## config.mk

```make
export PLATFORM = ihp-sg13g2
export DESIGN_NAME = mmio_io_bridge
export DESIGN_NICKNAME = d
export VERILOG_FILES = /design/src/rtl/mmio_pkg.sv /design/src/rtl/sw_debounce.sv /design/src/rtl/mmio_io_bridge.sv
export SDC_FILE = /design/constraint.sdc
export NUM_CORES = 1
export LEC_CHECK = 0
export CORE_MARGIN = 18
export CORE_UTILIZATION = 54
export DETAILED_ROUTE_END_ITERATION = 12
export DONT_BUFFER_PORTS = 1
export PLACE_DENSITY = 0.76
export SKIP_LAST_GASP = 1
export SLEW_MARGIN = 40
export SYNTH_ARGS = -nofsm -noshare
export SYNTH_HDL_FRONTEND = slang
export SYNTH_SLANG_ARGS = --single-unit
```

## constraint.sdc

```tcl
create_clock -name clk -period 1.6 [get_ports clk]
set_clock_uncertainty 0.2 [all_clocks]
set_input_delay 0 -clock clk [delete_from_list [all_inputs] [get_ports clk]]
set_output_delay 0 -clock clk [all_outputs]
set_load 0.01 [all_outputs]
```

## src/rtl/mmio_pkg.sv

```systemverilog
// Shared bus command encoding and default I/O register addresses for the MMIO bridge.
package mmio_pkg;

  typedef enum logic [1:0] {
    MNONE  = 2'b00,
    MREAD  = 2'b01,
    MWRITE = 2'b10,
    MRSVD  = 2'b11
  } mem_cmd_e;

  localparam logic [8:0] LED_BASE  = 9'h100;
  localparam logic [8:0] SW_BASE   = 9'h140;
  localparam logic [8:0] EDGE_BASE = 9'h141;

endpackage

```

## src/rtl/sw_debounce.sv

```systemverilog
// Switch synchroniser plus per-bit debounce; sw_db lags a stable sw_in change by 2+DEBOUNCE_CYCLES edges.
// rise is a same-cycle pulse that coincides with the edge at which sw_db goes 0->1.
module sw_debounce #(
  parameter int N_SW            = 8,
  parameter int DEBOUNCE_CYCLES = 4
) (
  input  logic            clk,
  input  logic            reset,
  input  logic [N_SW-1:0] sw_in,
  output logic [N_SW-1:0] sw_db,
  output logic [N_SW-1:0] rise
);

  localparam int CNT_W = (DEBOUNCE_CYCLES > 1) ? $clog2(DEBOUNCE_CYCLES) : 1;
  localparam logic [CNT_W-1:0] CNT_LAST = CNT_W'(DEBOUNCE_CYCLES - 1);
  localparam logic [CNT_W-1:0] CNT_ONE  = CNT_W'(1);

  logic [N_SW-1:0]  sync1;
  logic [N_SW-1:0]  sw_sync;
  logic [N_SW-1:0]  flip;
  logic [CNT_W-1:0] cnt [N_SW];

  always_comb begin
    flip = '0;
    for (int i = 0; i < N_SW; i++) begin
      flip[i] = (sw_sync[i] != sw_db[i]) && (cnt[i] == CNT_LAST);
    end
  end

  assign rise = flip & ~sw_db;

  always_ff @(posedge clk or posedge reset) begin
    if (reset) begin
      sync1   <= '0;
      sw_sync <= '0;
      sw_db   <= '0;
      for (int i = 0; i < N_SW; i++) cnt[i] <= '0;
    end else begin
      sync1   <= sw_in;
      sw_sync <= sync1;
      sw_db   <= sw_db ^ flip;
      // Any agreement with sw_db, or an accepted change, restarts the stability count.
      for (int i = 0; i < N_SW; i++) begin
        if ((sw_sync[i] == sw_db[i]) || flip[i]) cnt[i] <= '0;
        else                                     cnt[i] <= cnt[i] + CNT_ONE;
      end
    end
  end

endmodule

```

## src/rtl/mmio_io_bridge.sv

```systemverilog
// MMIO bridge for LEDs, debounced switches and a read-clear switch rise register.
// Reads return registered data with a 1-cycle valid strobe; no backpressure, every command completes.
module mmio_io_bridge #(
  parameter int                ADDR_W          = 9,
  parameter int                DATA_W          = 16,
  parameter int                N_SW            = 8,
  parameter int                N_LED           = 8,
  parameter logic [ADDR_W-1:0] LED_BASE        = mmio_pkg::LED_BASE,
  parameter logic [ADDR_W-1:0] SW_BASE         = mmio_pkg::SW_BASE,
  parameter logic [ADDR_W-1:0] EDGE_BASE       = mmio_pkg::EDGE_BASE,
  parameter int                DEBOUNCE_CYCLES = 4
) (
  input  logic              clk,
  input  logic              reset,
  input  logic [1:0]        mem_cmd,
  input  logic [ADDR_W-1:0] mem_addr,
  input  logic [DATA_W-1:0] write_data,
  output logic [DATA_W-1:0] read_data,
  output logic              read_valid,
  output logic              io_sel,
  input  logic [N_SW-1:0]   sw_in,
  output logic [N_LED-1:0]  led_out
);

  import mmio_pkg::*;

  logic [N_SW-1:0]   sw_db;
  logic [N_SW-1:0]   rise;
  logic [N_SW-1:0]   edge_q;
  logic [N_LED-1:0]  led_q;
  logic              sel_led, sel_sw, sel_edge;
  logic              rd_io, rd_edge, wr_led;
  logic [DATA_W-1:0] rd_mux;

  sw_debounce #(
    .N_SW            (N_SW),
    .DEBOUNCE_CYCLES (DEBOUNCE_CYCLES)
  ) u_sw_debounce (
    .clk   (clk),
    .reset (reset),
    .sw_in (sw_in),
    .sw_db (sw_db),
    .rise  (rise)
  );

  assign sel_led  = (mem_addr == LED_BASE);
  assign sel_sw   = (mem_addr == SW_BASE);
  assign sel_edge = (mem_addr == EDGE_BASE);
  assign io_sel   = sel_led | sel_sw | sel_edge;

  assign rd_io   = (mem_cmd == MREAD) && io_sel;
  assign rd_edge = (mem_cmd == MREAD) && sel_edge;
  assign wr_led  = (mem_cmd == MWRITE) && sel_led;

  always_comb begin
    rd_mux = '0;
    if (sel_led)       rd_mux[N_LED-1:0] = led_q;
    else if (sel_sw)   rd_mux[N_SW-1:0]  = sw_db;
    else if (sel_edge) rd_mux[N_SW-1:0]  = edge_q;
  end

  always_ff @(posedge clk or posedge reset) begin
    if (reset) begin
      led_q      <= '0;
      edge_q     <= '0;
      read_data  <= '0;
      read_valid <= 1'b0;
    end else begin
      if (wr_led) led_q <= write_data[N_LED-1:0];
      // A rise landing on the clearing read's edge survives the clear.
      edge_q <= (rd_edge ? '0 : edge_q) | rise;
      if (rd_io) begin
        read_data  <= rd_mux;
        read_valid <= 1'b1;
      end else begin
        read_valid <= 1'b0;
      end
    end
  end

  assign led_out = led_q;

endmodule

```

## ihp-sg13g2_excerpts/config.mk

```make
# Some lines of ihp-sg13g2/config.mk
# The design's config.mk overrides what is set with ?=.
export DONT_USE_CELLS += \
sg13g2_lgcp_1 \
sg13g2_sighold \
sg13g2_slgcp_1 \
sg13g2_dfrbp_2
export IO_PLACER_V ?= Metal2
export IO_PLACER_H ?= Metal3
export MIN_ROUTING_LAYER    ?= Metal2
export MAX_ROUTING_LAYER    ?= Metal5
```

## ihp-sg13g2_excerpts/tech.lef

```lef
# Some lines of ihp-sg13g2/lef/sg13g2_tech.lef
LAYER Metal1
  TYPE ROUTING ;
  DIRECTION HORIZONTAL ;
  PITCH 0.42 ;
  WIDTH 0.16 ;
END Metal1
LAYER Metal2
  TYPE ROUTING ;
  DIRECTION VERTICAL ;
  PITCH 0.48 ;
  WIDTH 0.20 ;
END Metal2
LAYER Metal3
  TYPE ROUTING ;
  DIRECTION HORIZONTAL ;
  PITCH 0.42 ;
  WIDTH 0.20 ;
END Metal3
LAYER Metal4
  TYPE ROUTING ;
  DIRECTION VERTICAL ;
  PITCH 0.48 ;
  WIDTH 0.20 ;
END Metal4
LAYER Metal5
  TYPE ROUTING ;
  DIRECTION HORIZONTAL ;
  PITCH 0.42 ;
  WIDTH 0.20 ;
END Metal5
# Some lines of ihp-sg13g2/lef/sg13g2_stdcell.lef
SITE CoreSite
  CLASS CORE ;
  SIZE 0.48 BY 3.78 ;
END CoreSite
```

## ihp-sg13g2_excerpts/setRC.tcl

```tcl
# Some lines of ihp-sg13g2/setRC.tcl
# Resistance in kohm and capacitance in pF, per um of wire. Final timing uses extracted values instead.
set_layer_rc -layer Metal2 -resistance 2.53519E-03 -capacitance 1.69121E-04
set_layer_rc -layer Metal3 -resistance 1.54329E-03 -capacitance 1.82832E-04
set_layer_rc -layer Metal4 -resistance 6.31424E-04 -capacitance 1.66454E-04
set_layer_rc -layer Metal5 -resistance 6.84051E-04 -capacitance 8.57431E-05
set_wire_rc -signal -resistance 2.07259E-03 -capacitance 1.73072E-04
set_wire_rc -clock -resistance 2.48603E-03 -capacitance 1.44812E-04
```

## ihp-sg13g2_excerpts/cells.lib

```liberty
/* Parts of the Liberty data used for synthesis and timing (excerpt, values as in the source). It
   holds, for a selection of cell families, the type with the most instances after synthesis (run
   1). It also covers part of the worst setup path after layout (run 1). Some of that path's arcs
   have their delay table, with only the index points near the path's slews and loads. Where several
   tables fit an arc's edges, the slowest sets its delay; tables that set no delay on this path are
   left out. The other tables are samples, cut to their first index points. Everything else is left
   out. */
/* ihp-sg13g2/lib/sg13g2_stdcell_typ_1p20V_25C.lib */
library (sg13g2_stdcell_typ_1p20V_25C) {
  delay_model : table_lookup;
  capacitive_load_unit (1,pf);
  leakage_power_unit : "1pW";
  time_unit : "1ns";
  voltage_unit : "1V";
  nom_temperature : 25;
  nom_voltage : 1.2;
  operating_conditions (sg13g2_stdcell_typ_1p20V_25C) {
    process : 1;
    temperature : 25;
    voltage : 1.2;
  }
  power_lut_template (POWER_7x7ds1) {
    variable_1 : input_transition_time;
    variable_2 : total_output_net_capacitance;
  }
  lu_table_template (TIMING_DELAY_7x7ds1) {
    variable_1 : input_net_transition;
    variable_2 : total_output_net_capacitance;
  }
  power_lut_template (passive_POWER_7x1ds1) {
    variable_1 : input_transition_time;
  }
  cell (sg13g2_buf_1) {
    area : 7.2576;
    pin (X) {
      direction : "output";
      function : "A";
      timing () {
        related_pin : "A";
        timing_sense : positive_unate;
        timing_type : combinational;
        cell_rise (TIMING_DELAY_7x7ds1) {
          index_1 ("0.0186, 0.0966");
          index_2 ("0.0234, 0.039");
          values ( \
            "0.115315, 0.158891", \
            "0.149228, 0.192875" \
          );
        }
        cell_fall (TIMING_DELAY_7x7ds1) {
          index_1 ("0.0186, 0.0966, 0.174");
          index_2 ("0.001, 0.0234");
          values ( \
            "0.0526983, 0.107891", \
            "0.0854813, 0.142136", \
            "0.105421, 0.163464" \
          );
        }
      }
    }
    pin (A) {
      direction : "input";
      capacitance : 0.00226339;
      rise_capacitance : 0.00229273;
      fall_capacitance : 0.00223405;
    }
  }
  cell (sg13g2_dfrbpq_1) {
    area : 48.9888;
    cell_leakage_power : 510.516;
    pin (Q) {
      direction : "output";
      function : "IQ";
    }
    pin (CLK) {
      direction : "input";
      capacitance : 0.00276968;
      rise_capacitance : 0.00296935;
      fall_capacitance : 0.00253673;
      internal_power () {
        rise_power (passive_POWER_7x1ds1) {
          index_1 ("0.0186, 0.0966");
          values ( \
            "0.0110468, 0.0106605" \
          );
        }
      }
    }
    pin (D) {
      direction : "input";
      capacitance : 0.00141962;
      rise_capacitance : 0.00140953;
      fall_capacitance : 0.00142972;
    }
    pin (RESET_B) {
      direction : "input";
      capacitance : 0.00508666;
      rise_capacitance : 0.00509659;
      fall_capacitance : 0.00507838;
    }
    ff (IQ,IQN) {
      clear : "RESET_B'";
      clocked_on : "CLK";
      next_state : "D";
    }
  }
  cell (sg13g2_dlygate4sd3_1) {
    area : 16.3296;
    pin (X) {
      direction : "output";
      function : "A";
      timing () {
        related_pin : "A";
        timing_sense : positive_unate;
        timing_type : combinational;
        cell_rise (TIMING_DELAY_7x7ds1) {
          index_1 ("0.0186, 0.0966, 0.174");
          index_2 ("0.001, 0.0234");
          values ( \
            "0.345051, 0.422955", \
            "0.385669, 0.463611", \
            "0.415674, 0.493533" \
          );
        }
        cell_fall (TIMING_DELAY_7x7ds1) {
          index_1 ("0.0186, 0.0966");
          index_2 ("0.001, 0.0234");
          values ( \
            "0.35893, 0.437052", \
            "0.402075, 0.480173" \
          );
        }
      }
    }
    pin (A) {
      direction : "input";
      capacitance : 0.00150175;
      rise_capacitance : 0.00148316;
      fall_capacitance : 0.00152035;
    }
  }
  cell (sg13g2_mux2_1) {
    area : 18.144;
    cell_leakage_power : 246.339;
    pin (X) {
      direction : "output";
      function : "(!S*A0)+(S*A1)";
      timing () {
        related_pin : "S";
        timing_sense : positive_unate;
        timing_type : combinational;
        when : "(!A0 * A1)";
        cell_fall (TIMING_DELAY_7x7ds1) {
          index_1 ("0.0186, 0.0966");
          index_2 ("0.001, 0.0234");
          values ( \
            "0.108231, 0.174103", \
            "0.13872, 0.20482" \
          );
        }
      }
      internal_power () {
        related_pin : "S";
        rise_power (POWER_7x7ds1) {
          index_1 ("0.0186, 0.0966, 0.174");
          index_2 ("0.001, 0.0234, 0.039");
          values ( \
            "0.00907677, 0.00945737, 0.00948487", \
            "0.00898543, 0.00934673, 0.00940513", \
            "0.00895423, 0.00924473, 0.00930633" \
          );
        }
      }
    }
    pin (A0) {
      direction : "input";
      capacitance : 0.00278055;
      rise_capacitance : 0.00282301;
      fall_capacitance : 0.00273808;
    }
    pin (A1) {
      direction : "input";
      capacitance : 0.00288461;
      rise_capacitance : 0.0029269;
      fall_capacitance : 0.00284232;
    }
    pin (S) {
      direction : "input";
      capacitance : 0.00505031;
      rise_capacitance : 0.00509659;
      fall_capacitance : 0.00500403;
    }
  }
  cell (sg13g2_nor2_1) {
    area : 7.2576;
    cell_leakage_power : 82.9235;
    pin (Y) {
      direction : "output";
      function : "!(A+B)";
    }
    pin (A) {
      direction : "input";
      capacitance : 0.00304068;
      rise_capacitance : 0.00301218;
      fall_capacitance : 0.00306918;
    }
    pin (B) {
      direction : "input";
      capacitance : 0.00291906;
      rise_capacitance : 0.00299277;
      fall_capacitance : 0.00284534;
    }
  }
  cell (sg13g2_nor2b_1) {
    area : 9.072;
    pin (Y) {
      direction : "output";
      function : "!(A+!B_N)";
      timing () {
        related_pin : "A";
        timing_sense : negative_unate;
        timing_type : combinational;
        cell_fall (TIMING_DELAY_7x7ds1) {
          index_1 ("0.0186, 0.0966");
          index_2 ("0.001, 0.0234");
          values ( \
            "0.0218649, 0.0737125", \
            "0.0430792, 0.119788" \
          );
        }
      }
    }
    pin (A) {
      direction : "input";
      capacitance : 0.00292348;
      rise_capacitance : 0.00299738;
      fall_capacitance : 0.00284958;
    }
    pin (B_N) {
      direction : "input";
      capacitance : 0.00226593;
      rise_capacitance : 0.00229613;
      fall_capacitance : 0.00223574;
    }
  }
  cell (sg13g2_o21ai_1) {
    area : 9.072;
    cell_leakage_power : 126.64;
    pin (Y) {
      direction : "output";
      function : "!((A1+A2)*B1)";
    }
    pin (A1) {
      direction : "input";
      capacitance : 0.00337155;
      rise_capacitance : 0.00346418;
      fall_capacitance : 0.00327892;
    }
    pin (A2) {
      direction : "input";
      capacitance : 0.0033406;
      rise_capacitance : 0.00352754;
      fall_capacitance : 0.00315366;
    }
    pin (B1) {
      direction : "input";
      capacitance : 0.00320963;
      rise_capacitance : 0.00329962;
      fall_capacitance : 0.00311964;
    }
  }
  cell (sg13g2_or4_1) {
    area : 14.5152;
    pin (X) {
      direction : "output";
      function : "(A+B+C+D)";
      timing () {
        related_pin : "B";
        timing_sense : positive_unate;
        timing_type : combinational;
        cell_fall (TIMING_DELAY_7x7ds1) {
          index_1 ("0.0186, 0.0966");
          index_2 ("0.001, 0.0234");
          values ( \
            "0.181325, 0.268258", \
            "0.207851, 0.294941" \
          );
        }
      }
    }
    pin (A) {
      direction : "input";
      capacitance : 0.00258785;
      rise_capacitance : 0.00260102;
      fall_capacitance : 0.00257468;
    }
    pin (B) {
      direction : "input";
      capacitance : 0.00249715;
      rise_capacitance : 0.00253225;
      fall_capacitance : 0.00246206;
    }
    pin (C) {
      direction : "input";
      capacitance : 0.00246439;
      rise_capacitance : 0.00251537;
      fall_capacitance : 0.00241342;
    }
    pin (D) {
      direction : "input";
      capacitance : 0.00238229;
      rise_capacitance : 0.00248657;
      fall_capacitance : 0.00227801;
    }
  }
  cell (sg13g2_xnor2_1) {
    area : 14.5152;
    cell_leakage_power : 194.767;
    pin (Y) {
      direction : "output";
      function : "!(A^B)";
    }
    pin (A) {
      direction : "input";
      capacitance : 0.00562179;
      rise_capacitance : 0.00565498;
      fall_capacitance : 0.0055886;
    }
    pin (B) {
      direction : "input";
      capacitance : 0.00508831;
      rise_capacitance : 0.00510961;
      fall_capacitance : 0.00506701;
    }
  }
}
```

* Word level (Yosys, flattened, before mapping)
Cells that the tools add are included.
** Cells by class
- Bitwise operators :: 6
- Add/subtract/negate cells :: 8
- Reduce and logical (&&, ||, !) cells :: 19
- Mux-type cells :: 13
- Equal/unequal tests :: 29
** Operators by type and width (count)
- $mux W8 :: 4
- $eq A9 B9 Y1 const B :: 3
- $eq A2 B2 Y1 const B :: 9
- $add A2 B1 Y2 const B :: 8
- $mux W2 :: 8
- $logic_and A1 B1 Y1 :: 11
- $and A8 B8 Y8 :: 1
- $eq A1 B1 Y1 :: 8
- $logic_or A1 B1 Y1 :: 8
- $ne A1 B1 Y1 :: 8
- $not A8 Y8 :: 1
- $or A8 B8 Y8 :: 1
- $xor A8 B8 Y8 :: 1
- $eq A2 B1 Y1 const B :: 1
- $or A1 B1 Y1 :: 2
- $mux W1 :: 1
** Word-level totals
- Register bits after elaboration :: 65
- Word-level logic and storage cells :: 90
- Output and inout port bits :: 26
- Input bits :: 37

* Logic depth before layout (Yosys ltp)
Gate-level depths: netlist (run 1).
- Word-level depth :: 5
- Gate-level depth with buffers :: 6
- Depth with buffers taken out :: 4

* Hierarchy
From an unflattened synthesis (run 1), not the netlist that was laid out.
** Second synthesis, totals
- Cell total of the unflattened synthesis :: 217
- Area, all modules :: 4842.5 µm²
** By module, submodules not included
- sw_debounce :: sequential area each 1959.6 µm², cells an instance 105, area each 2661.7 µm², instances 1
- mmio_io_bridge :: sequential area each 1224.7 µm², cells an instance 112, area each 2180.8 µm², instances 1

* Least setup slack after synthesis (run 1)
No wires, ideal clock.
- Path type :: input to register
- Start :: input port mem_addr[3]
- End :: register read_data[0]
- Buffers on the path :: 1
- Stages on the path :: 5
- Data arrival time :: 0.692 ns
- Path slack :: 0.590 ns
- Required time :: 1.282 ns
- Setup time :: 0.118 ns
- Cells stage by stage :: nor4_2 > nand3_1 > or4_1 > buf_4 > mux2_1
** On the way
- Longest elaborated chain between the ends :: 4
- Elaborated cells on any way between the ends :: 9
- Classes of those cells :: 3 x eq/ne; 3 x mux; 2 x bitwise; 1 x reduce/logical
** RTL lines
- start, declared :: RTL line mmio_io_bridge.sv:16 : input logic [ADDR_W-1:0] mem_addr,
- $eq A9 B9 Y1 (on tied branches) :: RTL line mmio_io_bridge.sv:48, mmio_io_bridge.sv:46, mmio_io_bridge.sv:47
- $mux W8 / $or A1 B1 Y1 (equally long branches) :: RTL line mmio_io_bridge.sv:59, mmio_io_bridge.sv:49
- $mux W8 / $or A1 B1 Y1 (equally long branches) :: RTL line mmio_io_bridge.sv:58, mmio_io_bridge.sv:49
- $mux W8 / $logic_and A1 B1 Y1 (equally long branches) :: RTL line mmio_io_bridge.sv:57, mmio_io_bridge.sv:51
- end signal, assigned :: RTL line mmio_io_bridge.sv:73 : read_data <= rd_mux;
- end, declared :: RTL line mmio_io_bridge.sv:18 : output logic [DATA_W-1:0] read_data,
Several ways; a longest one is shown, not always the timed one.
A chain may end at the register's enable or synchronous reset.

* Final worst setup path (run 1)
- Start :: input port mem_addr[6]
- End :: register read_data[3]
The elaborated chain is that of the path after synthesis.

* Use of the excerpt's cells after synthesis (run 1)
** Instances and area
- dfrbpq_1 :: count 65, area of all instances 3184.3 µm²
- nor2_1 :: count 18, area of all instances 130.6 µm²
- mux2_1 :: count 16, area of all instances 290.3 µm²
- xnor2_1 :: count 16, area of all instances 232.2 µm²
- o21ai_1 :: count 16, area of all instances 145.2 µm²
- buf_1 :: count 14, area of all instances 101.6 µm²
- nor2b_1 :: count 9, area of all instances 81.6 µm²
- or4_1 :: count 1, area of all instances 14.5 µm²
- other types (14) :: count 69, area of all instances 602.4 µm²
- all cells :: count 224, area of all instances 4782.8 µm²

* Slew, load and delay along the final worst setup path (run 1)
With extracted wires. A load is pins plus wire; the timer also models wire resistance, so a delay can differ from the table's value at that load.
** Start of the path
- Path type :: input to register
- Arrival at the input port :: 0.0000 ns
** Arcs
- dlygate4sd3_1 :: timing arc A -> X, transitions rise -> rise, wire delay to the input 0.0004 ns, input transition 0.0007 ns, load 0.0044 pF, arc delay 0.3476 ns
- buf_1 :: timing arc A -> X, transitions rise -> rise, wire delay to the input 0.0000 ns, input transition 0.0394 ns, load 0.0290 pF, arc delay 0.1398 ns
- buf_2 :: timing arc A -> X, transitions rise -> rise, wire delay to the input 0.0001 ns, input transition 0.1240 ns, load 0.0355 pF, arc delay 0.1559 ns
- nor2b_1 :: timing arc A -> Y, transitions rise -> fall, wire delay to the input 0.0006 ns, input transition 0.0830 ns, load 0.0068 pF, arc delay 0.0581 ns
- or4_1 :: timing arc B -> X, transitions fall -> fall, wire delay to the input 0.0000 ns, input transition 0.0390 ns, load 0.0185 pF, arc delay 0.2561 ns
- buf_1 :: timing arc A -> X, transitions fall -> fall, wire delay to the input 0.0001 ns, input transition 0.0957 ns, load 0.0091 pF, arc delay 0.1054 ns
- mux2_1 :: timing arc S -> X, transitions fall -> fall, wire delay to the input 0.0001 ns, input transition 0.0386 ns, load 0.0027 pF, arc delay 0.1211 ns
- dlygate4sd3_1 :: timing arc A -> X, transitions fall -> fall, wire delay to the input 0.0000 ns, input transition 0.0352 ns, load 0.0033 pF, arc delay 0.3762 ns
** End of the path
- Data arrival time :: 1.5615 ns
- Required time :: 1.6114 ns
- Path slack :: 0.0499 ns

==> flow_summary_export.csv, run 1 <==
group,metric,value,unit
critical_path,cp_max_fo,8,
synth,syn_area,4780,µm²
timing,drv_fanout,1,
final_layout,multiInputGateArea,1410,µm²
clocking,clockRootBuffer,"buf_4",
synth,ys_warn_count,1,
final_layout,fin_area,6200,µm²
clocking,cts_max_level,4,
final_layout,antenna_cells,0,
final_layout,register_area,3180,µm²
run,drv_cap,0,
run_status,failed_checks,"hold timing, fanout limit",
global_route,antenna_found_initial,0,
critical_path,crit_arrival,1.56,ns
final_layout,area_growth_syn_to_layout,29.7,%
floorplan,start_util,56.3,%
clocking,clkLatencyLatePin,0.33,ns
timing,fmaxAchievable,645,MHz
placement,place_area,4790,µm²
critical_path,reg2regPathDepth,5,
floorplan,n_tap_cell,0,
timing,maxSlewViolCount,0,
drt,first_pass_iters,4,
final_layout,mostFrequentLayoutCell,"dfrbpq_1",
floorplan,die_x,130,µm
timing,worst_slew_pin_slew,0.238,ns
critical_path,start_kind,"input port",
final_layout,nets,343,
final_layout,drive_gt1_share,7.84,%
clocking,numCtsBuffers,17,
clocking,clock_sinks,65,
final_layout,final_cell_mix,"dfrbpq_1 (65), dlygate4sd3_1 (51), inv_1 (27)",
timing,fin_tns_setup,0,ns
floorplan,die_height,130,µm
drt,drc_errors,0,
power_and_ir_drop,leakage,202,nW
synth,synth_cell_types,22,
power_and_ir_drop,p_per_area,739,nW/µm²
clocking,clockBufferDepth,2,
floorplan,core.rowCount,24,
global_route,grt_pass1_wl,12.5,mm
drt,num_vias,1772,
synth,yosysSeqAreaShare,66.6,%
global_route,grt_use_total,6.92,%
critical_path,end_kind,"flop",
timing,post-route-period-util,96.9,%
drt,routed_wl,8.37,mm
timing,setup_viol,0,
placement,io_buffers,0,
critical_path,path_class,"input port to flop",
timing,hold_slack,-0.00229,ns
clocking,clkTransAtPathRegs,0.03,ns
floorplan,io_pins,63,
placement,hpwl,4.92,mm
floorplan,die_area,16900,µm²
global_route,grt_overflow,0,
drt,ant_nets,0,
min_path,holdPathStages,0,
power_and_ir_drop,finalPower,0.00458,W
global_route,grt_max_degree,24,
floorplan,coreArea,8490,µm²
timing,fin_crit,1.55,ns
drt,drt-vias-per-instance,5.55,
drt,wl_per_cell,26.3,µm
synth,ys_ff_latch,65,
critical_path,crit_required,1.61,ns
synth,synth_cells,224,
power_and_ir_drop,ir_drop,4890,µV
timing,hold_viol_final,1,
drt,drt_iter0_drc,107,
global_route,grt_pass1_vias,1856,
clocking,cts_tree,"built",
min_path,hp-class,"flop to flop",
final_layout,fillCellCount,326,
synth,syn_area_per_cell,21.4,µm²
timing,slew_headroom,90.5,%
run_status,status,"finished, violations left",
placement,gp_congestion,0.536,
## layer usage
layer	wire length [µm]	share of wire, %	vias up	GRT usage [%]
Metal5	8	0.096	-	0
Metal1	-	-	958	-
Metal3	3590	43	34	10.8
Metal2	4570	55	776	17.8
Metal4	205	2.4	4	0
## where the power goes
group	internal, W	switching, W
Clock	0.000780	0.000465
Sequential	0.00269	0.000178
Combinational	0.000265	0.000206
## critical path: stages
cell and delay [ns]:
dlygate4sd3_1 0.35, buf_1 0.14, buf_2 0.16, nor2b_1 0.06, or4_1 0.26, buf_1 0.11, mux2_1 0.12, dlygate4sd3_1 0.38
## layout make-up
| class | instances | area share (%) |
|---|---|---|
| multi-input cells | 130 | 22.7 |
| clock inverters | 15 | 1.32 |
| repair buffers | 72 | 16.4 |
| inverters | 12 | 1.05 |
| tie cells | 8 | 0.936 |
| clock buffers | 17 | 6.32 |
| flip-flops and latches | 65 | 51.3 |
## path summary, 6_finish.rpt
| check | start | to | slack (ns) |
|---|---|---|---|
| min in group asynchronous | reset | u_sw_debounce.sw_sync[4] | 0.12 |
| max | mem_addr[6] | read_data[3] | 0.05 |
| min reg2reg | u_sw_debounce.sync1[2] | u_sw_debounce.sw_sync[2] | -0.002 |
| max in group asynchronous | reset | read_data[6] | 0.60 |
| min | u_sw_debounce.sync1[2] | u_sw_debounce.sw_sync[2] | -0.002 |
| max reg2reg | led_out[2] | read_data[2] | 0.32 |
## logic make-up (layout without fill, tap and decap cells)
logic type	count (synthesis)	count (layout)	synth area share, %
AND/OR/NAND/NOR	66	66	11.7
flip-flops	65	65	66.6
AO/OA/AOI/OAI	32	32	6.68
buffers and inverters	28	116	3.98
XOR/XNOR	16	16	4.86
multiplexers	16	16	6.07
other	1	8	0.152
## registers in the layout, summed over array words and instances (netlist names)
name,count
u_sw_debounce.cnt,16
edge_q,8
led_out,8
read_data,8
u_sw_debounce.sw_db,8
u_sw_debounce.sw_sync,8
u_sw_debounce.sync1,8
read_valid,1
## Yosys cell counts
library cell	number	area share, %
or2_1	1	0.19
nor2b_1	9	1.7
a21o_1	8	2.1
nor4_2	1	0.46
nand4_1	1	0.23
buf_1	14	2.1
nor2_1	18	2.7
buf_4	1	0.30
nor4_1	1	0.23
inv_1	12	1.4
a21oi_1	8	1.5
nand2_1	16	2.4
tielo	1	0.15
nor3_1	8	1.5
buf_2	1	0.19
nand3_1	9	1.7
mux2_1	16	6.1
o21ai_1	16	3.0
or4_1	1	0.30
nand2b_1	1	0.19
dfrbpq_1	65	67
xnor2_1	16	4.9
## through the flow
stage / setup slack, ns / hold slack (ns) / std cells / util, %
3_3_place_gp: 0.324 / -0.168 / 226 / 56.4
4_1_cts: 0.000598 / 0.000502 / 310 / 72.0
5_1_grt: -0.0107 / 0.000858 / 319 / 73.1
2_1_floorplan: 0.0545 / -0.168 / 231 / -
6_report: 0.0499 / -0.00229 / 319 / 73.1
3_5_place_dp: 0.307 / -0.168 / 226 / 56.4
## what timing repair did
action	CTS	global route
setup endpoints to repair	0	13
hold endpoints to repair	62	1
setup buffers	0	2
resized for setup	0	8
hold buffers	52	1
Note: power is estimated with default switching activity, not from simulation.
==> inputs of run 2 (changes only) <==
--- a/config.mk
+++ b/config.mk
@@ -6,10 +6,9 @@
 export NUM_CORES = 1
 export LEC_CHECK = 0
 export CORE_MARGIN = 18
-export CORE_UTILIZATION = 54
+export CORE_UTILIZATION = 31
 export DETAILED_ROUTE_END_ITERATION = 12
 export DONT_BUFFER_PORTS = 1
-export PLACE_DENSITY = 0.76
 export SKIP_LAST_GASP = 1
 export SLEW_MARGIN = 40
 export SYNTH_ARGS = -nofsm -noshare
==> flow_summary_export.csv, run 2 (synthesized netlist as in run 1, its figures left out) <==
group,metric,value,unit
run_status,status,"finished, violations left",
run_status,failed_checks,"fanout limit",
critical_path,critPathMaxStageDelay,0.42,ns
final_layout,final_cell_mix,"dfrbpq_1 (65), dlygate4sd3_1 (49), inv_1 (27)",
critical_path,reg2regPathDepth,5,
drt,drt-vias-per-instance,5.51,
floorplan,n_tap_cell,0,
drt,wl_metal2,4.22,mm
floorplan,coreArea,15000,µm²
critical_path,cp_max_fo,8,
drt,wl_per_cell,26.5,µm
final_layout,largest_register,"u_sw_debounce.cnt",
global_route,antenna_found_initial,0,
timing,fmaxAchievable,642,MHz
final_layout,drive_gt1_share,7.62,%
clocking,clock_sinks,65,
run,drv_cap,0,
critical_path,crit_required,1.62,ns
floorplan,die_x,160,µm
drt,dr_wl_metal3,4.08,mm
floorplan,core.rowCount,32,
drt,drc_errors,0,
power_and_ir_drop,ir_drop,10400,µV
placement,gp_congestion,0.542,
critical_path,crit_start,"mem_addr[0]",
critical_path,crit_chain,"dlygate4sd3_1, buf_2, buf_2, nor2b_1, or4_1, buf_2, dlygate4sd3_1, inv_1",
placement,hpwl,5.24,mm
critical_path,rr_startpoint,"led_out[1]",
floorplan,die_area,25700,µm²
final_layout,antenna_cells,0,
power_and_ir_drop,p_per_area,746,nW/µm²
clocking,cts_max_level,4,
final_layout,largest_reg_flops,16,
floorplan,start_util,31.9,%
power_and_ir_drop,leakage,601,nW
drt,drt_iter0_drc,95,
drt,routed.top_layer,"Metal4",
final_layout,mostFrequentLayoutCell,"dfrbpq_1",
critical_path,r2r_slack,0.34,ns
timing,rsz0062_at_grt,"no",
floorplan,die_height,160,µm
min_path,hp-start,"mem_addr[2]",
timing,drv_fanout,1,
final_layout,layout.cells.non_filler,315,
placement,placed_cells,228,
critical_path,end_kind,"flop",
final_layout,final_core_util,41.0,%
timing,setup_viol,0,
global_route,grt_overflow,0,
global_route,grt_use_total,4.71,%
final_layout,area_growth_syn_to_layout,28.3,%
timing,post-route-period-util,97.4,%
global_route,grt_max_degree,24,
floorplan,io_pins,63,
min_path,holdPathStages,4,
clocking,numCtsBuffers,17,
drt,first_pass_iters,4,
drt,ant_nets,0,
timing,maxSlewViolCount,0,
clocking,clockRootBuffer,"buf_4",
timing,hold_viol_final,0,
final_layout,nets,339,
critical_path,path_class,"input port to flop",
timing,fin_tns_setup,0,ns
critical_path,slowest_stage,"dlygate4sd3_1",
clocking,clkTransAtPathRegs,0.03,ns
min_path,hp-class,"input port to flop",
clocking,clockBufferDepth,2,
global_route,grt_pass1_wl,13.0,mm
timing,fin_crit,1.56,ns
drt,wl_metal4,36,µm
clocking,clkLatencyLatePin,0.33,ns
critical_path,crit_top_cell,"buf_2",
critical_path,start_kind,"input port",
timing,slew_headroom,90.2,%
min_path,holdPathEnd,"edge_q[4]",
drt,routed_wl,8.33,mm
drt,num_vias,1737,
global_route,grt_pass1_vias,1875,
power_and_ir_drop,finalPower,0.00458,W
critical_path,crit_arrival,1.58,ns
timing,hold_slack,0.0403,ns
critical_path,r2r-end,"read_data[1]",
placement,io_buffers,0,
clocking,cts_tree,"built",
timing,worst_slew_pin_slew,0.245,ns
## run 2: final cells by class
type,count,area (µm²)
tie cells,8,58.1
flip-flops and latches,65,3180
multi-input cells,130,1400
repair buffers,68,954
clock buffers,17,392
clock inverters,15,81.6
fillers,879,8840
inverters,12,65.3
## run 2: metal layers
layer   global-route usage (%)  vias up
Metal1                       -      950
Metal2                    10.8      779
Metal4                       0        0
Metal5                       0        -
Metal3                    8.28        8
## run 2: worst max-delay path by stage
| stage | to | slack (ns) | depth (start not counted) |
|---|---|---|---|
| 2_1_floorplan | edge_q[0] | 0.05 | 1 |
| 3_3_place_gp | read_data[1] | 0.28 | 5 |
| 3_5_place_dp | read_data[2] | 0.27 | 5 |
| 4_1_cts | read_valid | 0.02 | 6 |
| 5_1_grt | read_valid | 0.005 | 8 |
| 6_report | read_valid | 0.04 | 8 |
## run 2: timing repair
| action | 4_1_cts | 5_1_grt |
|---|---|---|
| resized for setup | 0 | 3 |
| hold buffers | 49 | 0 |
| setup buffers | 0 | 0 |
| hold endpoints to repair | 59 | 0 |
| endpoints found under the setup margin | 0 | 3 |
## run 2: power breakdown
group | internal [W] | switching, W
sequential | 0.00269 | 0.000171
clock | 0.000781 | 0.000482
combinational | 0.000263 | 0.000194
## run 2: through the flow
step	instance area (µm²)	setup slack, ns
after floorplan	4830	0.0545
after global placement	4810	0.278
after detailed placement	4810	0.269
after CTS	6090	0.0219
after global routing	6140	0.00491
final	6140	0.0419
## run 2: worst max-delay path: cells and delay by family
kind / cells / cell delay (ns)
buffers and inverters: 6 / 1.30
and+or+nand+nor: 2 / 0.28
==> inputs of run 3 (changes only) <==
==> constraint.sdc (replaced) <==
create_clock -name clk -period 2 [get_ports clk]
set_clock_uncertainty 0.2 [all_clocks]
set_input_delay 0 -clock clk [delete_from_list [all_inputs] [get_ports clk]]
set_output_delay 0 -clock clk [all_outputs]
set_load 0.01 [all_outputs]
==> flow_summary_export.csv, run 3 (synthesized netlist as in run 1, its figures left out) <==
group,metric,value,unit
run_status,status,"finished, violations left",
run_status,failed_checks,"fanout limit",
final_layout,mostFrequentLayoutCell,"dfrbpq_1",
clocking,numCtsBuffers,17,
floorplan,start_util,31.9,%
placement,io_buffers,0,
timing,fin_tns_setup,0,ns
timing,drv_fanout,1,
final_layout,largest_reg_flops,16,
global_route,grt_overflow,0,
drt,drt-vias-per-instance,5.44,
clocking,clockRootBuffer,"buf_4",
placement,hpwl,5.30,mm
final_layout,register_area,3180,µm²
floorplan,coreArea,15000,µm²
drt,first_pass_iters,4,
clocking,cts_tree,"built",
min_path,hp-class,"flop to flop",
floorplan,die_x,160,µm
final_layout,largest_register,"u_sw_debounce.cnt",
critical_path,crit_required,2.01,ns
power_and_ir_drop,clkPwrFrac,27.5,%
power_and_ir_drop,swShare,18.3,%
power_and_ir_drop,ir_drop,6700,µV
final_layout,final_cell_mix,"dfrbpq_1 (65), dlygate4sd3_1 (49), inv_1 (27)",
placement,gp_congestion,0.557,
critical_path,end_kind,"flop",
timing,slew_headroom,85.3,%
timing,worst_slew_pin_slew,0.368,ns
critical_path,crit_top_cell,"buf_1",
final_layout,fin_area,6130,µm²
run,drv_cap,0,
drt,num_vias,1720,
global_route,grt_pass1_vias,1853,
final_layout,fillCellCount,868,
critical_path,start_kind,"input port",
critical_path,cp_max_fo,8,
clocking,clkTransAtPathRegs,0.03,ns
clocking,cts_max_level,4,
timing,rsz0062_at_grt,"no",
drt,drt_iter0_drc,81,
critical_path,critical-path-top-delay-family,"buffers and inverters",
floorplan,die_height,160,µm
critical_path,path_buf_inv,5,
critical_path,crit_chain,"dlygate4sd3_1, buf_1, buf_1, nor2b_1, or4_1, dlygate4sd3_1, buf_1, mux2_1",
critical_path,crit_arrival,1.89,ns
power_and_ir_drop,internal_power,0.00298,W
clocking,hold_buffers,49,
floorplan,core.rowCount,32,
final_layout,antenna_cells,0,
timing,hold_viol_final,0,
global_route,grt_max_degree,24,
final_layout,nets,340,
drt,wl_per_cell,25.4,µm
drt,ant_nets,0,
power_and_ir_drop,p_per_area,596,nW/µm²
timing,postLayoutSetupSlackWorst,0.114,ns
final_layout,multiInputGateArea,1400,µm²
timing,fmaxAchievable,530,MHz
placement,placed_cells,229,
drt,wl_metal4,58,µm
drt,drc_errors,0,
final_layout,area_growth_syn_to_layout,28.1,%
timing,post-route-period-util,94.3,%
clocking,cts_setup_buffers,0,
clocking,cts_resized,0,
clocking,clockBufferDepth,2,
drt,routed_wl,8.03,mm
floorplan,n_tap_cell,0,
critical_path,critPathMaxStageDelay,0.45,ns
final_layout,final_core_util,40.9,%
power_and_ir_drop,pwr-share-seq,62.6,%
power_and_ir_drop,leakage,604,nW
power_and_ir_drop,comb_power_share,10.0,%
placement,place_area,4810,µm²
timing,fin_crit,1.89,ns
timing,maxSlewViolCount,0,
global_route,grt_pass1_wl,12.9,mm
floorplan,io_pins,63,
placement,preCtsSetupSlack,0.655,ns
drt,dr_wl_metal3,4.00,mm
drt,wl_metal2,3.97,mm
clocking,clkLatencyLatePin,0.33,ns
global_route,grt_use_total,4.63,%
floorplan,die_area,25700,µm²
timing,setup_viol,0,
power_and_ir_drop,p_switching,0.000669,W
final_layout,layout.cells.non_filler,316,
clocking,clock_sinks,65,
global_route,antenna_found_initial,0,
final_layout,drive_gt1_share,5.70,%
critical_path,path_class,"input port to flop",
critical_path,slowest_stage,"dlygate4sd3_1",
-- run 3: cell types whose count changed in the layout (fill, tap and decap cells not counted) --
cell / change
buf_2: -5
buf_4: -1
buf_1: +7
-- run 3: per-layer routing --
layer	global-route usage, %	vias to the layer above	part of all wire (%)
Metal5	0	-	0
Metal4	0	0	0.72
Metal3	8.26	11	50
Metal2	10.5	749	49
Metal1	-	960	-
-- run 3: cell type report --
type                            instances  area share, %
Clock buffer                           17           6.40
Clock inverter                         15           1.33
Tie cell                                8          0.948
Timing Repair Buffer                   69           15.4
Sequential cell                        65           52.0
Multi-Input combinational cell        130           22.9
Inverter                               12           1.07
-- run 3: power by group through the flow --
stage	logic [W]	registers [W]	clock network [W]
3_5_place_dp	0.000302	0.00230	0
3_3_place_gp	0.000283	0.00230	0
2_1_floorplan	0.000264	0.00227	0
6_report	0.000363	0.00229	0.00100
5_1_grt	0.000412	0.00232	0.00109
4_1_cts	0.000362	0.00229	0.00102
-- run 3: worst paths after layout --
path / from / end / slack, ns / depth (start not counted)
setup / recovery: mem_addr[0] / read_data[1] / 0.11 / 8
hold / removal: u_sw_debounce.sync1[6] / u_sw_debounce.sw_sync[6] / 0.001 / 0
setup reg to reg: led_out[7] / read_data[7] / 0.76 / 5
hold reg to reg: u_sw_debounce.sync1[6] / u_sw_debounce.sw_sync[6] / 0.001 / 0
max in group asynchronous: reset / u_sw_debounce.sw_db[0] / 0.98 / 4
min in group asynchronous: reset / led_out[5] / 0.11 / 2
-- run 3: stage by stage --
step           hold slack [ns]  total power [W]
6_report               0.00101          0.00365
5_1_grt                0.00946          0.00382
4_1_cts                0.00366          0.00367
3_5_place_dp            -0.168          0.00261
3_3_place_gp            -0.168          0.00258
2_1_floorplan           -0.168          0.00254
-- run 3: worst reg2reg max path, stage by stage, from the launching register on --
cell,delay [ns]
dfrbpq_1,0.23
nor2b_1,0.12
a21oi_1,0.04
o21ai_1,0.07
dlygate4sd3_1,0.38
mux2_1,0.09
